==> src/rtl/uart_autobaud_detect.sv <==
// Measures the bit period of an incoming 0x55 sync character on a raw RX line
// and reports the clock-cycles-per-bit divisor for the baud generator.
module uart_autobaud_detect #(
    parameter int CLK_RATE    = 150000000,
    parameter int MIN_BAUD    = 1200,
    parameter int MAX_BAUD    = 921600,
    parameter int SYNC_STAGES = 2,
    localparam int MAX_DIV    = CLK_RATE / MIN_BAUD,
    localparam int MIN_DIV    = CLK_RATE / MAX_BAUD,
    localparam int TMO        = 9 * MAX_DIV,
    localparam int CNT_W      = $clog2(TMO + 1),
    localparam int DIV_W      = $clog2(MAX_DIV + 1)
) (
    input  logic             i_clk,
    input  logic             i_rst_n,
    input  logic             i_rx,
    input  logic             i_arm,
    output logic             o_busy,
    output logic             o_valid,
    output logic [DIV_W-1:0] o_divisor,
    output logic             o_err,
    output logic [1:0]       o_err_code
);
    typedef enum logic [1:0] {S_IDLE, S_HUNT, S_MEAS} state_t;

    localparam logic [CNT_W-1:0] TMO_C     = CNT_W'(TMO);
    localparam logic [DIV_W-1:0] MIN_DIV_C = DIV_W'(MIN_DIV);

    logic [SYNC_STAGES-1:0] r_sync;
    logic                   r_rx_prev;
    logic                   r_fall;
    logic                   w_rx_s;

    state_t           r_state, w_state_nx;
    logic [CNT_W-1:0] r_total, w_total_nx;
    logic [CNT_W-1:0] r_intv,  w_intv_nx;
    logic [CNT_W-1:0] r_i0,    w_i0_nx;
    logic [2:0]       r_edges, w_edges_nx;
    logic             r_seen,  w_seen_nx;
    logic             r_valid, w_valid_nx;
    logic             r_err,   w_err_nx;
    logic [1:0]       r_code,  w_code_nx;
    logic [DIV_W-1:0] r_div,   w_div_nx;

    logic [CNT_W-1:0] w_tot, w_int, w_diff;
    logic [CNT_W:0]   w_sum;
    logic [DIV_W-1:0] w_div;
    logic             w_bad;

    assign w_rx_s = r_sync[SYNC_STAGES-1];

    // Sync flops preset to idle-high so reset never fabricates a falling edge
    always_ff @(posedge i_clk or negedge i_rst_n) begin
        if (!i_rst_n) begin
            r_sync    <= '1;
            r_rx_prev <= 1'b1;
            r_fall    <= 1'b0;
        end else begin
            r_sync    <= {r_sync[SYNC_STAGES-2:0], i_rx};
            r_rx_prev <= w_rx_s;
            r_fall    <= r_rx_prev & ~w_rx_s;
        end
    end

    assign w_tot  = (r_total == TMO_C) ? TMO_C : r_total + 1'b1;
    assign w_int  = (r_intv  == TMO_C) ? TMO_C : r_intv  + 1'b1;
    assign w_diff = (w_int >= r_i0) ? w_int - r_i0 : r_i0 - w_int;
    assign w_bad  = w_diff > (r_i0 >> 2);
    assign w_sum  = {1'b0, w_tot} + (CNT_W+1)'(4);
    assign w_div  = DIV_W'(w_sum >> 3);

    always_comb begin
        w_state_nx = r_state;
        w_total_nx = r_total;
        w_intv_nx  = r_intv;
        w_i0_nx    = r_i0;
        w_edges_nx = r_edges;
        w_seen_nx  = r_seen;
        w_valid_nx = 1'b0;
        w_err_nx   = 1'b0;
        w_code_nx  = r_code;
        w_div_nx   = r_div;
        case (r_state)
            S_IDLE: begin
                if (i_arm) begin
                    w_state_nx = S_HUNT;
                    w_seen_nx  = 1'b0;
                end
            end
            S_HUNT: begin
                if (w_rx_s) w_seen_nx = 1'b1;
                if (r_seen && r_fall) begin
                    w_state_nx = S_MEAS;
                    w_total_nx = '0;
                    w_intv_nx  = '0;
                    w_edges_nx = 3'd1;
                end
            end
            S_MEAS: begin
                w_total_nx = w_tot;
                w_intv_nx  = w_int;
                // Timeout takes priority over a coincident fall
                if (w_tot == TMO_C) begin
                    w_state_nx = S_IDLE;
                    w_err_nx   = 1'b1;
                    w_code_nx  = 2'd1;
                end else if (r_fall) begin
                    w_edges_nx = r_edges + 3'd1;
                    w_intv_nx  = '0;
                    if (r_edges == 3'd1) begin
                        w_i0_nx = w_int;
                    end else if (w_bad) begin
                        w_state_nx = S_IDLE;
                        w_err_nx   = 1'b1;
                        w_code_nx  = 2'd2;
                    end else if (r_edges == 3'd4) begin
                        w_state_nx = S_IDLE;
                        if (w_div < MIN_DIV_C) begin
                            w_err_nx  = 1'b1;
                            w_code_nx = 2'd3;
                        end else begin
                            w_valid_nx = 1'b1;
                            w_div_nx   = w_div;
                        end
                    end
                end
            end
            default: w_state_nx = S_IDLE;
        endcase
    end

    always_ff @(posedge i_clk or negedge i_rst_n) begin
        if (!i_rst_n) begin
            r_state <= S_IDLE;
            r_total <= '0;
            r_intv  <= '0;
            r_i0    <= '0;
            r_edges <= '0;
            r_seen  <= 1'b0;
            r_valid <= 1'b0;
            r_err   <= 1'b0;
            r_code  <= '0;
            r_div   <= '0;
        end else begin
            r_state <= w_state_nx;
            r_total <= w_total_nx;
            r_intv  <= w_intv_nx;
            r_i0    <= w_i0_nx;
            r_edges <= w_edges_nx;
            r_seen  <= w_seen_nx;
            r_valid <= w_valid_nx;
            r_err   <= w_err_nx;
            r_code  <= w_code_nx;
            r_div   <= w_div_nx;
        end
    end

    assign o_busy     = (r_state != S_IDLE);
    assign o_valid    = r_valid;
    assign o_err      = r_err;
    assign o_err_code = r_code;
    assign o_divisor  = r_div;
endmodule
==> config.mk <==
export PLATFORM = asap7
export DESIGN_NAME = uart_autobaud_detect
export DESIGN_NICKNAME = d
export VERILOG_FILES = /design/src/rtl/uart_autobaud_detect.sv
export SDC_FILE = /design/constraint.sdc
export NUM_CORES = 1
export LEC_CHECK = 0
export BUFFER_PORTS_ARGS = -buffer_cell BUFx2_ASAP7_75t_R
export CAP_MARGIN = 30
export CORE_AREA = 1 1 17.4 17.6
export CORNER = BC
export DETAILED_ROUTE_END_ITERATION = 6
export DIE_AREA = 0 0 18.4 18.6
export PLACE_DENSITY = 0.76
export RECOVER_POWER = 50
export SLEW_MARGIN = 20
export SYNTH_ARGS = -nofsm -noshare
export SYNTH_HDL_FRONTEND = slang
export SYNTH_SLANG_ARGS = --single-unit
==> constraint.sdc <==
# times in ps, capacitances in fF
create_clock -name i_clk -period 690 [get_ports i_clk]
set_clock_uncertainty 10 [all_clocks]
set_input_delay 69 -clock i_clk [delete_from_list [all_inputs] [get_ports i_clk]]
set_output_delay 69 -clock i_clk [all_outputs]
set_load 1 [all_outputs]
; ---- Word-level counts from Yosys, hierarchy flattened
; Cells that the tools add are included.
[op_classes]
n_addsub = 6
multipliers = 0
div = 0
order_cmp = 3
n_eq_ne = 16
shifts = 0
n_mux = 43
bitwise_logic = 6
n_reduce_logical = 15
[op_table]
columns = op, n
row1 = two-way mux 21 bit, 6
row2 = case mux 21 bit (2 select lines), 2
row3 = "== test 21 bit, second input constant", 3
row4 = "adder 21 x 1 -> 21 bit, second input constant", 2
row5 = subtractor 21 bit, 2
row6 = two-way mux 2 bit, 13
row7 = greater-or-equal comparator 21 bit, 1
row8 = greater-than comparator 21 x 19 -> 1 bit, 1
row9 = "adder 20 x 3 -> 20 bit, second input constant", 1
row10 = "< comparator 17 x 8 -> 1 bit, second input constant", 1
row11 = two-way mux 1 bit, 16
row12 = "inequality test 2 bit, second input constant", 6
row13 = AND reduction 5 bit, 2
row14 = two-way mux 3 bit, 3
row15 = AND reduction 4 bit, 2
row16 = nonzero test 2 bit, 4
row17 = AND reduction 7 bit, 1
row18 = "inequality test 3 bit, second input constant", 2
row19 = case mux 2 bit (3 select lines), 1
row20 = case mux 3 bit (2 select lines), 1
row21 = nonzero test 3 bit, 2
row22 = NOT 1 bit, 5
row23 = "inequality test 4 bit, second input constant", 1
row24 = "adder 3 x 1 -> 3 bit, second input constant", 1
row25 = 10 further kinds, 10
[word_totals]
regBits = 94
latch_bits = 0
ramBits = 0
romBits = 0
in_bits = 4
out_inout_bits = 22
wordCells = 102
n_memories = 0

; ---- Longest topological paths before layout
; Gate-level depths: netlist of run 1.
[depth]
ltp_word = 11
ltp_mapped = 22
depth_no_buf = 17

; ---- Worst setup path after synthesis of run 1
; OpenSTA, ideal clock, no wires.
[synth_path]
path_type = reg-to-reg
start = reg r_intv[2]
end = reg r_div[10], in the netlist o_divisor[10]
setup_ps = 14.6
t_arrival_ps = 545.1
t_required_ps = 665.4
path_slack_ps = 120.3
stages_incl_launch_ff = 22
path_buffers = 4
synth_period_minus_slack_ps = 569.7
path_cell_list = DFFASRHQNx1 -> OR5x1 -> BUFx6f -> OR3x1 -> BUFx3 -> AND2x2 -> XOR2x2 -> AND3x1 -> AND3x4 -> AOI211x1 -> OA21x2 -> BUFx6f -> OA33x2 -> XNOR2x1 -> AO221x1 -> OR5x1 -> OR5x1 -> OA21x2 -> AO21x2 -> BUFx6f -> NAND2x1 -> OA21x2
[synth_via]
elab_chain_cells = 7
elab_cells_between_ends = 10
classes_between = add/sub: 3 / order compare: 2 / eq/ne: 1 / mux: 2 / bitwise: 1 / reduce/logical: 1
[synth_rtl]
columns = item, line_no
row1 = from (decl), 36  ; logic [CNT_W-1:0] r_intv, w_intv_nx;
row2 = from (signal assigned), 147  ; r_intv <= w_intv_nx;
row3 = adder 21 x 1 -> 21 bit or == test 21 bit (tied branches), 66  ; assign w_int = (r_intv == TMO_C) ? TMO_C : r_intv + 1'b1;
row4 = two-way mux 21 bit *, 66
row5 = subtractor 21 bit or greater-or-equal comparator 21 bit (tied branches), 67  ; assign w_diff = (w_int >= r_i0) ? w_int - r_i0 : r_i0 - w_int;
row6 = two-way mux 21 bit *, 67
row7 = greater-than comparator 21 x 19 -> 1 bit *, 68  ; assign w_bad = w_diff > (r_i0 >> 2);
row8 = NOT 1 bit (no source line) *, -
row9 = AND reduction 7 bit (no source line) *, -
row10 = to (signal assigned), 154  ; r_div <= w_div_nx;
row11 = to (decl), 43  ; logic [DIV_W-1:0] r_div, w_div_nx;
; Mark *: on every way between the ends. The rest lies on a longest branch, timed or not.
; A chain may end at the register's enable or synchronous reset.

; ---- Worst setup path in the final report of run 1
[layout_path]
start = reg r_intv[2]
end = reg r_div[8], in the netlist o_divisor[8]
; The elaborated chain is that of the path after synthesis.

==> results of run 1 <==
==> logic make-up after synthesis <==
| family | count (synthesis) |
|---|---|
| simple gates | 428 |
| compound gates | 411 |
| buf+inv | 183 |
| flops | 94 |
| xor+xnor | 72 |
| fa+ha+maj | 17 |
| other cells | 1 |
==> how the worst max path moves through the flow <==
| stage | startpoint | end | slack [ps] | cells past startpoint |
|---|---|---|---|---|
| after floorplan | r_intv[2] | o_divisor[10] | 120 | 21 |
| after global placement | r_intv[2] | o_divisor[0] | 51 | 17 |
| after detailed placement | r_intv[2] | o_divisor[1] | 43 | 17 |
| after CTS | r_intv[2] | o_divisor[1] | 40 | 17 |
| after global routing | r_intv[2] | o_divisor[1] | 17 | 17 |
| final | r_intv[2] | o_divisor[8] | 32 | 17 |
==> final cells by class <==
| class | instances | area (um2) | share of cell area [%] |
|---|---|---|---|
| multi-input cells | 928 | 103 | 66.4 |
| tie cells | 94 | 4.11 | 2.64 |
| clock buffers | 12 | 1.24 | 0.795 |
| well taps | 122 | 3.56 | 2.28 |
| clock inverters | 4 | 0.569 | 0.365 |
| flip-flops and latches | 94 | 35.6 | 22.9 |
| repair buffers | 41 | 3.18 | 2.04 |
| inverters | 93 | 4.10 | 2.63 |
==> placed cells by master (no fill, tap or decap), types with 53 or more instances in the layout <==
master	instances
OR3x1	57
AND3x1	53
DFFASRHQNx1	94
NOR2x1	64
TIEHIx1	94
OA21x2	59
XNOR2x2	55
INVx1	92
NAND2x1	78
AND2x2	59
AO21x1	125
==> state kept, by name, indices dropped and copies added (netlist names) <==
register	count
o_divisor	17
o_err	1
o_err_code	2
o_valid	1
r_edges	3
r_fall	1
r_i0	21
r_intv	21
r_rx_prev	1
r_seen	1
r_state	2
r_sync	2
r_total	21
==> Yosys cell counts (4+ instances only) <==
master | instances | area, um2
AND4x1 | 14 | 1.43
BUFx3 | 7 | 0.612
NAND2x1 | 78 | 6.82
OA31x2 | 8 | 1.75
AO32x1 | 30 | 3.50
NAND3x1 | 4 | 0.642
AOI211x1 | 14 | 2.45
XNOR2x2 | 55 | 8.82
AND3x1 | 53 | 4.64
AO21x1 | 125 | 10.9
XOR2x2 | 15 | 2.41
OA21x2 | 59 | 6.02
AO31x2 | 17 | 3.97
AOI221x1 | 5 | 1.02
OR5x1 | 8 | 0.933
AOI21x1 | 22 | 2.57
INVx1 | 92 | 4.02
OAI22x1 | 7 | 1.02
OR3x1 | 57 | 4.99
AO22x1 | 8 | 1.05
AND5x1 | 10 | 1.17
DFFASRHQNx1 | 94 | 35.6
OA211x2 | 27 | 3.15
AO211x2 | 9 | 2.10
MAJx2 | 17 | 2.23
NOR3x1 | 11 | 1.76
OA22x2 | 4 | 0.583
OR2x2 | 41 | 3.59
OAI21x1 | 49 | 5.72
AO221x1 | 17 | 2.48
NOR2x1 | 64 | 5.60
AND2x2 | 59 | 5.16
OR4x1 | 23 | 2.35
BUFx6f | 6 | 0.875
BUFx2 | 76 | 5.54
==> power groups by stage <==
stage	sequential [W]	combinational, W	clock (W)
finish	0.000175	0.00107	0.000118
detailed placement	0.000179	0.00106	0
floorplan	0.000165	0.000991	0
CTS	0.000175	0.00106	0.000119
global placement	0.000178	0.00105	0
global route	0.000176	0.00110	0.000126
==> through the flow <==
step / worst slack (ps) / power [W]
2_1_floorplan: 120 / 0.00116
3_3_place_gp: 50.6 / 0.00123
3_5_place_dp: 43.5 / 0.00124
4_1_cts: 39.6 / 0.00136
5_1_grt: 17.2 / 0.00140
6_report: 31.5 / 0.00136
==> layer usage <==
layer  GRT usage (%)  vias up  part of all wire (%)
M7                 0        -                  0.12
M2              27.2     6582                    35
M6                 0        2                     0
M3              25.4      835                    52
M4              2.36       73                    11
M1                 -     4352                     -
M5              2.41        4                   2.3
==> worst max-delay path, stage by stage (launching register included) <==
cell	delay, ps
DFFASRHQNx1	60
OR5x1	59
OR3x1	48
AND2x2	35
XOR2x2	36
AND3x1	26
AND3x4	22
AO211x2	39
AO21x2	50
AO221x1	31
AND5x1	39
NAND3x1	14
OR5x1	29
OR5x1	27
OA21x2	17
AO21x2	38
INVx3	27
OA21x2	21
==> impl_results.md, run 1 <==
- Fillers: 1456
- Outcome: finished, final reports clean
- Avg Synthesized Cell Area: 0.125 um2
- Final Critical Period: 658 ps
- Clk pwr share: 8.7%
- Initial DRC count: 360
- DIE AREA: 342 um2
- Element type at the critical path end: register
- Via density: 8.54
- Cell count after synthesis: 1206
- Diode count: 0
- Maximum number of pins on one net before global-route repair: 40
- Final wirelength: 3.41 mm
- Combinational power share: 78.5%
- HPWL after DPL: 2.68 mm
- Buffers on Ports: 25
- Largest family of logic cells by synthesized area: compound AO/OA/AOI/OAI gates
- Final hold vios: 0
- Peak VDD IR: 0.00726 V
- Ys flop type: DFFASRHQNx1
- Worst Tran Pin Value: 151 ps
- Area growth from synthesis to layout: 3.64%
- Reg2Reg Setup Slack: 32 ps
- Crit path launch type: register
- Cell-internal power: 0.000743 W
- First-pass GRT wire length: 5.27 mm
- Hold-fix buffers, CTS: 0
- Die width: 18.4 um
- Seq/Total Area, Yosys: 23.7%
- WL M4: 370 um
- Clock sinks: 94
- Worst-skew pair later-pin latency: 52 ps
- Switch share: 45.5%
- Ratio of cells with drive above 1 in the final layout: 30.3%
- CTS tree: built
- Post-synthesis register bit count: 94
- Vias in the first global route: 10222
- Post-synthesis compound-gate area fraction: 33.1%
- M2 WL: 1.20 mm
- I/O pin count: 26
- CTS Buf Count: 9
- WS Path Type: reg -> reg
- Max Buffers Root-to-Sink: 2
- Root buf cell: BUFx4
- Area after DPL: 155 um2
- LEAKAGE: 94.5 nW
- DRC: 0
- Syn. warnings: 1
- Power Dens Cells: 8740 mW/mm2
- Sw power: 0.000619 W
- Reg2Reg Capture Point: o_divisor[8]
- Core area: 269 um2
- DR vias: 11848
- Post-synthesis xor/xnor area fraction: 7.70%
- Global placer's final weighted congestion: 0.665
- Design area: 156 um2
- Synth Cell Area: 150 um2
- Max-Cap Viols: 0
- Sequential share of power: 12.8%
- R2R cell count: 17
- Synth unique cells: 50
- Total track usage: 11.8%
- Area share of fa/ha/maj cells after synthesis: 1.48%
- WL M3: 1.77 mm
- H-tree depth: 3
- Period Utilization, post-route: 95.4%
- Post-layout util: 57.8%
- CP Data Required Time: 717 ps
- Final Max Tran Viols: 0
- Global route overflow: 0
- Critical Path Fanout Max: 25
- Slew headroom: 52.9%
- Post-CTS sizing: 0
- Placed cells: 1372
- Post-route ant nets: 0
- DRT Pass-1 Iters: 4
- # setup viols final: 0
- Die height: 18.6 um
- Site row count: 61
- Hold_ws: 6.45 ps
- Async set or reset register ratio after synthesis: 100%
- Initial core utilization: 55.8%
- Layout Nets: 1265
- WL per Instance: 2.46 um
- TNS Setup: 0 ps
- Postcts setup bufs: 0
- Clock Pin Slew Worst Setup and Hold Paths: 23 ps
- Worst hold path type: in -> async
- Worst EP arrival: 686 ps
- Final Non-Filler Cells: 1388
- Max Freq: 1520 MHz
- Simple-Gate Fraction of Synth Area: 26.5%
- Worst r2r src: r_intv[2]
- Unrepaired setup endpoints after global routing: false
Power figures use the tool's default switching activity.
==> inputs of run 2 (changes only) <==
Settings changed: CORE_AREA 1 1 17.4 17.6 to 1 1 25.7 25.9, DIE_AREA 0 0 18.4 18.6 to 0 0 26.7 26.9, PLACE_DENSITY 0.76 to 0.42, SETUP_SLACK_MARGIN set to 30.0.
==> run 2 against run 1 <==
Compared with the run above: final cell count up 4.8%; combinational power about the same; clock power rose by 41%; design area is 2.8% higher; count of clock-buffer cells in the layout fell by 3; sequential cell count unchanged; total power is 5.4% higher; sequential share of layout area shrank 0.62 points; wire length rose by 23%; first-iteration DRC count down 33%; non-clock buffer count increased by 5; fmax increased by 3.0%; critical path type unchanged; largest cell class unchanged.
==> impl_results.md, run 2 (synthesis gave the netlist of run 1 again) <==
- Worst Tran Pin Value: 201 ps (+50.5 ps)
- WL per Instance: 2.89 um (+18%)
- WL M4: 209 um (-44%)
- Area growth from synthesis to layout: 6.54%
- # setup viols final: 0 (unchanged)
- WL M3: 2.18 mm (+24%)
- Worst-skew pair later-pin latency: 48 ps (-3 ps)
- Die height: 26.9 um (+45%)
- Final Max Tran Viols: 0 (unchanged)
- Final Critical Period: 639 ps (-19.3 ps)
- HPWL after DPL: 3.29 mm (+23%)
- Largest regs: r_i0 (21), r_intv (21), r_total (21)
- Final hold vios: 0 (unchanged)
- Global route overflow: 0 (unchanged)
- H-tree depth: 3 (unchanged)
- Clock sinks: 94 (unchanged)
- Power Dens Cells: 8960 mW/mm2 (+2.5%)
- Final wirelength: 4.20 mm (+23%)
- Max Buffers Root-to-Sink: 2 (unchanged)
- Core area: 605 um2 (+120%)
- DRC: 0 (unchanged)
- Worst hold path type: in -> reg
- Peak VDD IR: 0.00268 V (-63%)
- Placed cells: 1434 (+4.5%)
- Initial core utilization: 24.9% (-31 points)
- TNS Setup: 0 ps (unchanged)
- Die width: 26.7 um (+45%)
- CTS tree: built
- I/O pin count: 26 (unchanged)
- Reg2Reg Capture Point: o_divisor[9]
- Layout Nets: 1271 (+0.47%)
- Unrepaired setup endpoints after global routing: false
- Maximum number of pins on one net before global-route repair: 54 (+35%)
- Critical Path Fanout Max: 22 (-12%)
- Total track usage: 6.99% (-4.8 points)
- Global placer's final weighted congestion: 0.590 (-11%)
- Clock Pin Slew Worst Setup and Hold Paths: 18 ps (-4 ps)
- Crit path to: o_divisor[9]
- Period Utilization, post-route: 92.6% (-2.8 points)
- Commonest non-fill, non-tap cells in the layout: AO21x1, DFFASRHQNx1, TIEHIx1, INVx1, NAND2x1
- Min-delay src: i_rx
- Via density: 8.07 (-5.5%)
- Root buf cell: BUFx8
- Outcome: finished, final reports clean
- Buffers on Ports: 25 (unchanged)
- Fillers: 2724 (+87%)
- R2R cell count: 17 (unchanged)
- Diode count: 0 (unchanged)
- Vias in the first global route: 10355 (+1.3%)
- Max Freq: 1560 MHz (+3.0%)
- Max-Cap Viols: 0 (unchanged)
- DR vias: 11731 (-0.99%)
- Worst Setup SP: r_intv[10]
- Element type at the critical path end: register
- Reg2Reg Setup Slack: 51 ps (+19 ps)
- Commonest non-fill, non-tap cell in the layout: AO21x1
- Worst r2r src: r_intv[10]
- CTS Buf Count: 9 (unchanged)
- CP Data Required Time: 714 ps (-3 ps)
- Post-route ant nets: 0 (unchanged)
- Ratio of cells with drive above 1 in the final layout: 30.8% (+0.56 points)
- WS Path Type: reg -> reg
- Crit path launch type: register
- DIE AREA: 718 um2 (+110%)
- Final Non-Filler Cells: 1454 (+4.8%)
- DRT Pass-1 Iters: 4 (unchanged)
- Worst EP arrival: 663 ps (-22 ps)
- Slew headroom: 37.1% (-16 points)
- M2 WL: 1.76 mm (+47%)
- Hold-fix buffers, CTS: 0 (unchanged)
- Site row count: 91 (+49%)
- Initial DRC count: 240 (-33%)
- LEAKAGE: 96.6 nW (+2.2%)
- First-pass GRT wire length: 6.22 mm (+18%)
==> run 2: how the worst min path moves through the flow <==
| stage | endpoint | depth (start not counted) |
|---|---|---|
| 2_1_floorplan | r_sync[1] | 1 |
| 3_3_place_gp | r_fall | 1 |
| 3_5_place_dp | r_sync[1] | 1 |
| 4_1_cts | r_sync[0] | 1 |
| 5_1_grt | r_sync[0] | 1 |
| 6_report | r_sync[0] | 1 |
==> run 2: cell type report <==
type | instances | area, um2 | area share [%]
Multi-Input combinational cell | 929 | 104 | 64.7
Sequential cell | 94 | 35.6 | 22.2
Tap cell | 182 | 5.31 | 3.31
Inverter | 93 | 4.11 | 2.57
Tie cell | 94 | 4.11 | 2.57
Timing Repair Buffer | 46 | 3.65 | 2.28
Clock inverter | 7 | 2.11 | 1.32
Clock buffer | 9 | 1.57 | 0.983
==> run 2: metrics by stage <==
step / cell area [um2] / hold WS, ps / total power [W] / util, % / setup WS (ps)
floorplan: 154 / 20.8 / 0.00116 / - / 120
global placement: 156 / 22.9 / 0.00126 / 25.8 / 36.9
detailed placement: 156 / 22.5 / 0.00126 / 25.8 / 30.2
CTS: 160 / 2.79 / 0.00144 / 26.4 / 32.0
global route: 160 / 3.53 / 0.00149 / 26.5 / 31.8
finish: 160 / 8.08 / 0.00144 / 26.5 / 50.8
==> run 2: timing repair <==
item                                    4_1_cts  5_1_grt
pin swaps                                     1        0
gates cloned                                  1        0
resized for setup                             1        4
setup buffers                                 0        3
endpoints found under the setup margin       13       18
==> run 2: critical path, stage by stage, from the launching register on <==
cell	delay, ps
DFFASRHQNx1	68
OR2x2	31
NOR2x1	33
AND4x1	40
XNOR2x2	35
AOI221x1	17
OR4x1	40
AND2x2	35
OA21x2	31
OA33x2	33
XNOR2x1	20
AO221x1	31
OR5x1	43
OR5x1	33
OA21x2	17
AO21x2	38
INVx4	25
OA21x2	21
==> run 2: where the power goes <==
group | total, W | switching [W] | internal, W | leakage [nW]
Clock | 0.000166 | 0.0000954 | 0.0000707 | 2.17
Sequential | 0.000175 | 0.0000262 | 0.000149 | 9.56
Combinational | 0.00109 | 0.000543 | 0.000551 | 84.9
==> run 2: routing by layer <==
layer  GRT usage (%)  vias up  share of wire [%]
M2              16.6     6825                 42
M5             0.898        0                1.2
M3              14.9      493                 52
M7                 0        -                  0
M1                 -     4364                  -
M4              1.39       49                5.0
M6                 0        0                  0
==> inputs of run 3 (changes only) <==
Settings changed: CORE_AREA 1 1 25.7 25.9 to 1 1 32.8 20.3, DIE_AREA 0 0 26.7 26.9 to 0 0 33.8 21.3.
==> run 3 against run 2 <==
Compared with the run above: count of clock-buffer cells in the layout up 2; design area down 0.81%; worst setup slack worse by 1.5 ps; sequential cell count unchanged; fmax down 0.24%; clock power down 6%; register-to-register slack worse by 2 ps; critical path depth unchanged; sequential share of layout area up 0.18 points; critical endpoint is now o_divisor[1]; largest power group unchanged.
==> impl_results.md, run 3 (synthesis gave the netlist of run 1 again) <==
- Outcome: finished, final reports clean
- Power Dens Cells: 8980 mW/mm2 (+0.24%)
- Commonest non-fill, non-tap cell in the layout: AO21x1
- WS Path Type: reg -> reg
- Total track usage: 7.37% (+0.38 points)
- Root buf cell: BUFx8
- Site row count: 71 (-22%)
- Core area: 609 um2 (+0.61%)
- Global placer's final weighted congestion: 0.607 (+2.8%)
- LEAKAGE: 96.5 nW (about the same)
- Max-Cap Viols: 0 (unchanged)
- TNS Setup: 0 ps (unchanged)
- Design area: 159 um2 (-0.81%)
- Area growth from synthesis to layout: 5.68%
- Vias in the first global route: 9811 (-5.3%)
- Initial core utilization: 24.7% (-0.15 points)
- Clock sinks: 94 (unchanged)
- Worst-skew pair later-pin latency: 48 ps (about the same)
- Layout Nets: 1272 (+0.079%)
- First-pass GRT wire length: 6.42 mm (+3.1%)
- Critical Path Fanout Max: 22 (unchanged)
- Via density: 8.42 (+4.4%)
- CP Data Required Time: 713 ps (about the same)
- Worst EP arrival: 664 ps (about the same)
- Final Max Tran Viols: 0 (unchanged)
- Initial DRC count: 362 (+51%)
- Peak VDD IR: 0.00313 V (+17%)
- Area after DPL: 156 um2 (-0.15%)
- Worst hold path type: in -> reg
- Clock Pin Slew Worst Setup and Hold Paths: 14 ps (-4 ps)
- H-tree depth: 3 (unchanged)
- Crit path launch type: register
- Post-route ant nets: 0 (unchanged)
- Slew headroom: 41.0% (+3.9 points)
- Unrepaired setup endpoints after global routing: false
- DR vias: 12214 (+4.1%)
- Global route overflow: 0 (unchanged)
- I/O pin count: 26 (unchanged)
- DRC: 0 (unchanged)
- HPWL after DPL: 3.57 mm (+8.3%)
- # setup viols final: 0 (unchanged)
- Hold-fix buffers, CTS: 0 (unchanged)
- Die width: 33.8 um (+27%)
- Final Critical Period: 641 ps (+1.51 ps)
- WL M3: 1.58 mm (-28%)
- M2 WL: 2.38 mm (+35%)
- Ratio of cells with drive above 1 in the final layout: 30.9% (+0.079 points)
- Diode count: 0 (unchanged)
- Buffers on Ports: 25 (unchanged)
- WL per Instance: 3.11 um (+7.5%)
- Period Utilization, post-route: 92.9% (+0.22 points)
- Die height: 21.3 um (-21%)
- Largest regs: r_i0 (21), r_intv (21), r_total (21)
- Post-layout util: 26.1% (-0.37 points)
- Final hold vios: 0 (unchanged)
- Worst Tran Pin Value: 189 ps (-12.3 ps)
- Final wirelength: 4.51 mm (+7.2%)
- CTS Buf Count: 9 (unchanged)
- DRT Pass-1 Iters: 4 (unchanged)
- DIE AREA: 720 um2 (+0.24%)
- WL M4: 509 um (+140%)
- Reg2Reg Setup Slack: 49 ps (-2 ps)
- CTS tree: built
- Max Buffers Root-to-Sink: 2 (unchanged)
- Max Freq: 1560 MHz (-0.24%)
- Maximum number of pins on one net before global-route repair: 57 (+5.6%)
- Element type at the critical path end: register
- Commonest non-fill, non-tap cells in the layout: AO21x1, DFFASRHQNx1, TIEHIx1, INVx1, NAND2x1
## run 3: cell count changes in the layout (fill, tap and decap cells not counted), sizes merged
cell and change:
CKINVDC -6, BUF +3, INV +3
## run 3: routing by layer
layer  part of all wire [%]  global-route usage (%)  vias up
M1                        -                       -     4364
M2                       53                    22.9     7048
M3                       35                    9.98      760
M4                       11                    2.89       42
M5                     0.87                   0.864        0
M6                        0                       0        0
M7                        0                       0        -
## run 3: worst max-delay path, stage by stage, from the launching register on
cell and delay (ps):
DFFASRHQNx1 49, OR5x2 55, OR3x2 43, OR3x1 38, AOI221x1 28, AOI221x1 19, OR4x1 40, AND2x2 34
OA21x2 30, OA33x2 33, XNOR2x1 20, AO221x1 31, OR5x1 37, OR5x1 31, OA21x2 17, AO21x2 39
INVx3 27, OA21x2 22
## run 3: path summary, 6_finish.rpt
| check | start | endpoint | cells past startpoint |
|---|---|---|---|
| setup / recovery | r_intv[2] | o_divisor[1] | 17 |
| hold / removal | i_rx | r_sync[0] | 1 |
| setup reg to reg | r_intv[2] | o_divisor[1] | 17 |
| hold reg to reg | r_sync[0] | r_sync[1] | 1 |
| max in group asynchronous | i_rst_n | r_rx_prev | 2 |
| min in group asynchronous | i_rst_n | r_i0[6] | 1 |
## run 3: stage by stage
stage / std cells / power (W) / hold slack [ps] / worst slack [ps]
CTS: 1443 / 0.00142 / 5.03 / 30.1
global placement: 1428 / 0.00126 / 22.4 / 40.2
floorplan: 1299 / 0.00116 / 20.8 / 120
detailed placement: 1428 / 0.00126 / 22.4 / 35.4
global route: 1450 / 0.00148 / 6.73 / 31.9
finish: 1450 / 0.00143 / 11.4 / 49.3
## run 3: timing repair
item                       CTS  global route
setup endpoints to repair    0            14
setup buffers                0             6
resized for setup            0             5
## run 3: final cells by class
type                            count  area, um2
Fill cell                        2766        450
Multi-Input combinational cell    929        104
Sequential cell                    94       35.6
Tap cell                          178       5.19
Tie cell                           94       4.11
Inverter                           93       4.10
Timing Repair Buffer               47       3.79
Clock buffer                       11       1.88
Clock inverter                      4      0.365
## run 3: report_power, final
part           switching (W)  total [W]  internal [W]  leakage (nW)
sequential         0.0000287   0.000178      0.000149          9.56
combinational       0.000539    0.00109      0.000554          85.0
clock              0.0000816   0.000156     0.0000744          1.92
total               0.000649    0.00143      0.000778          96.5
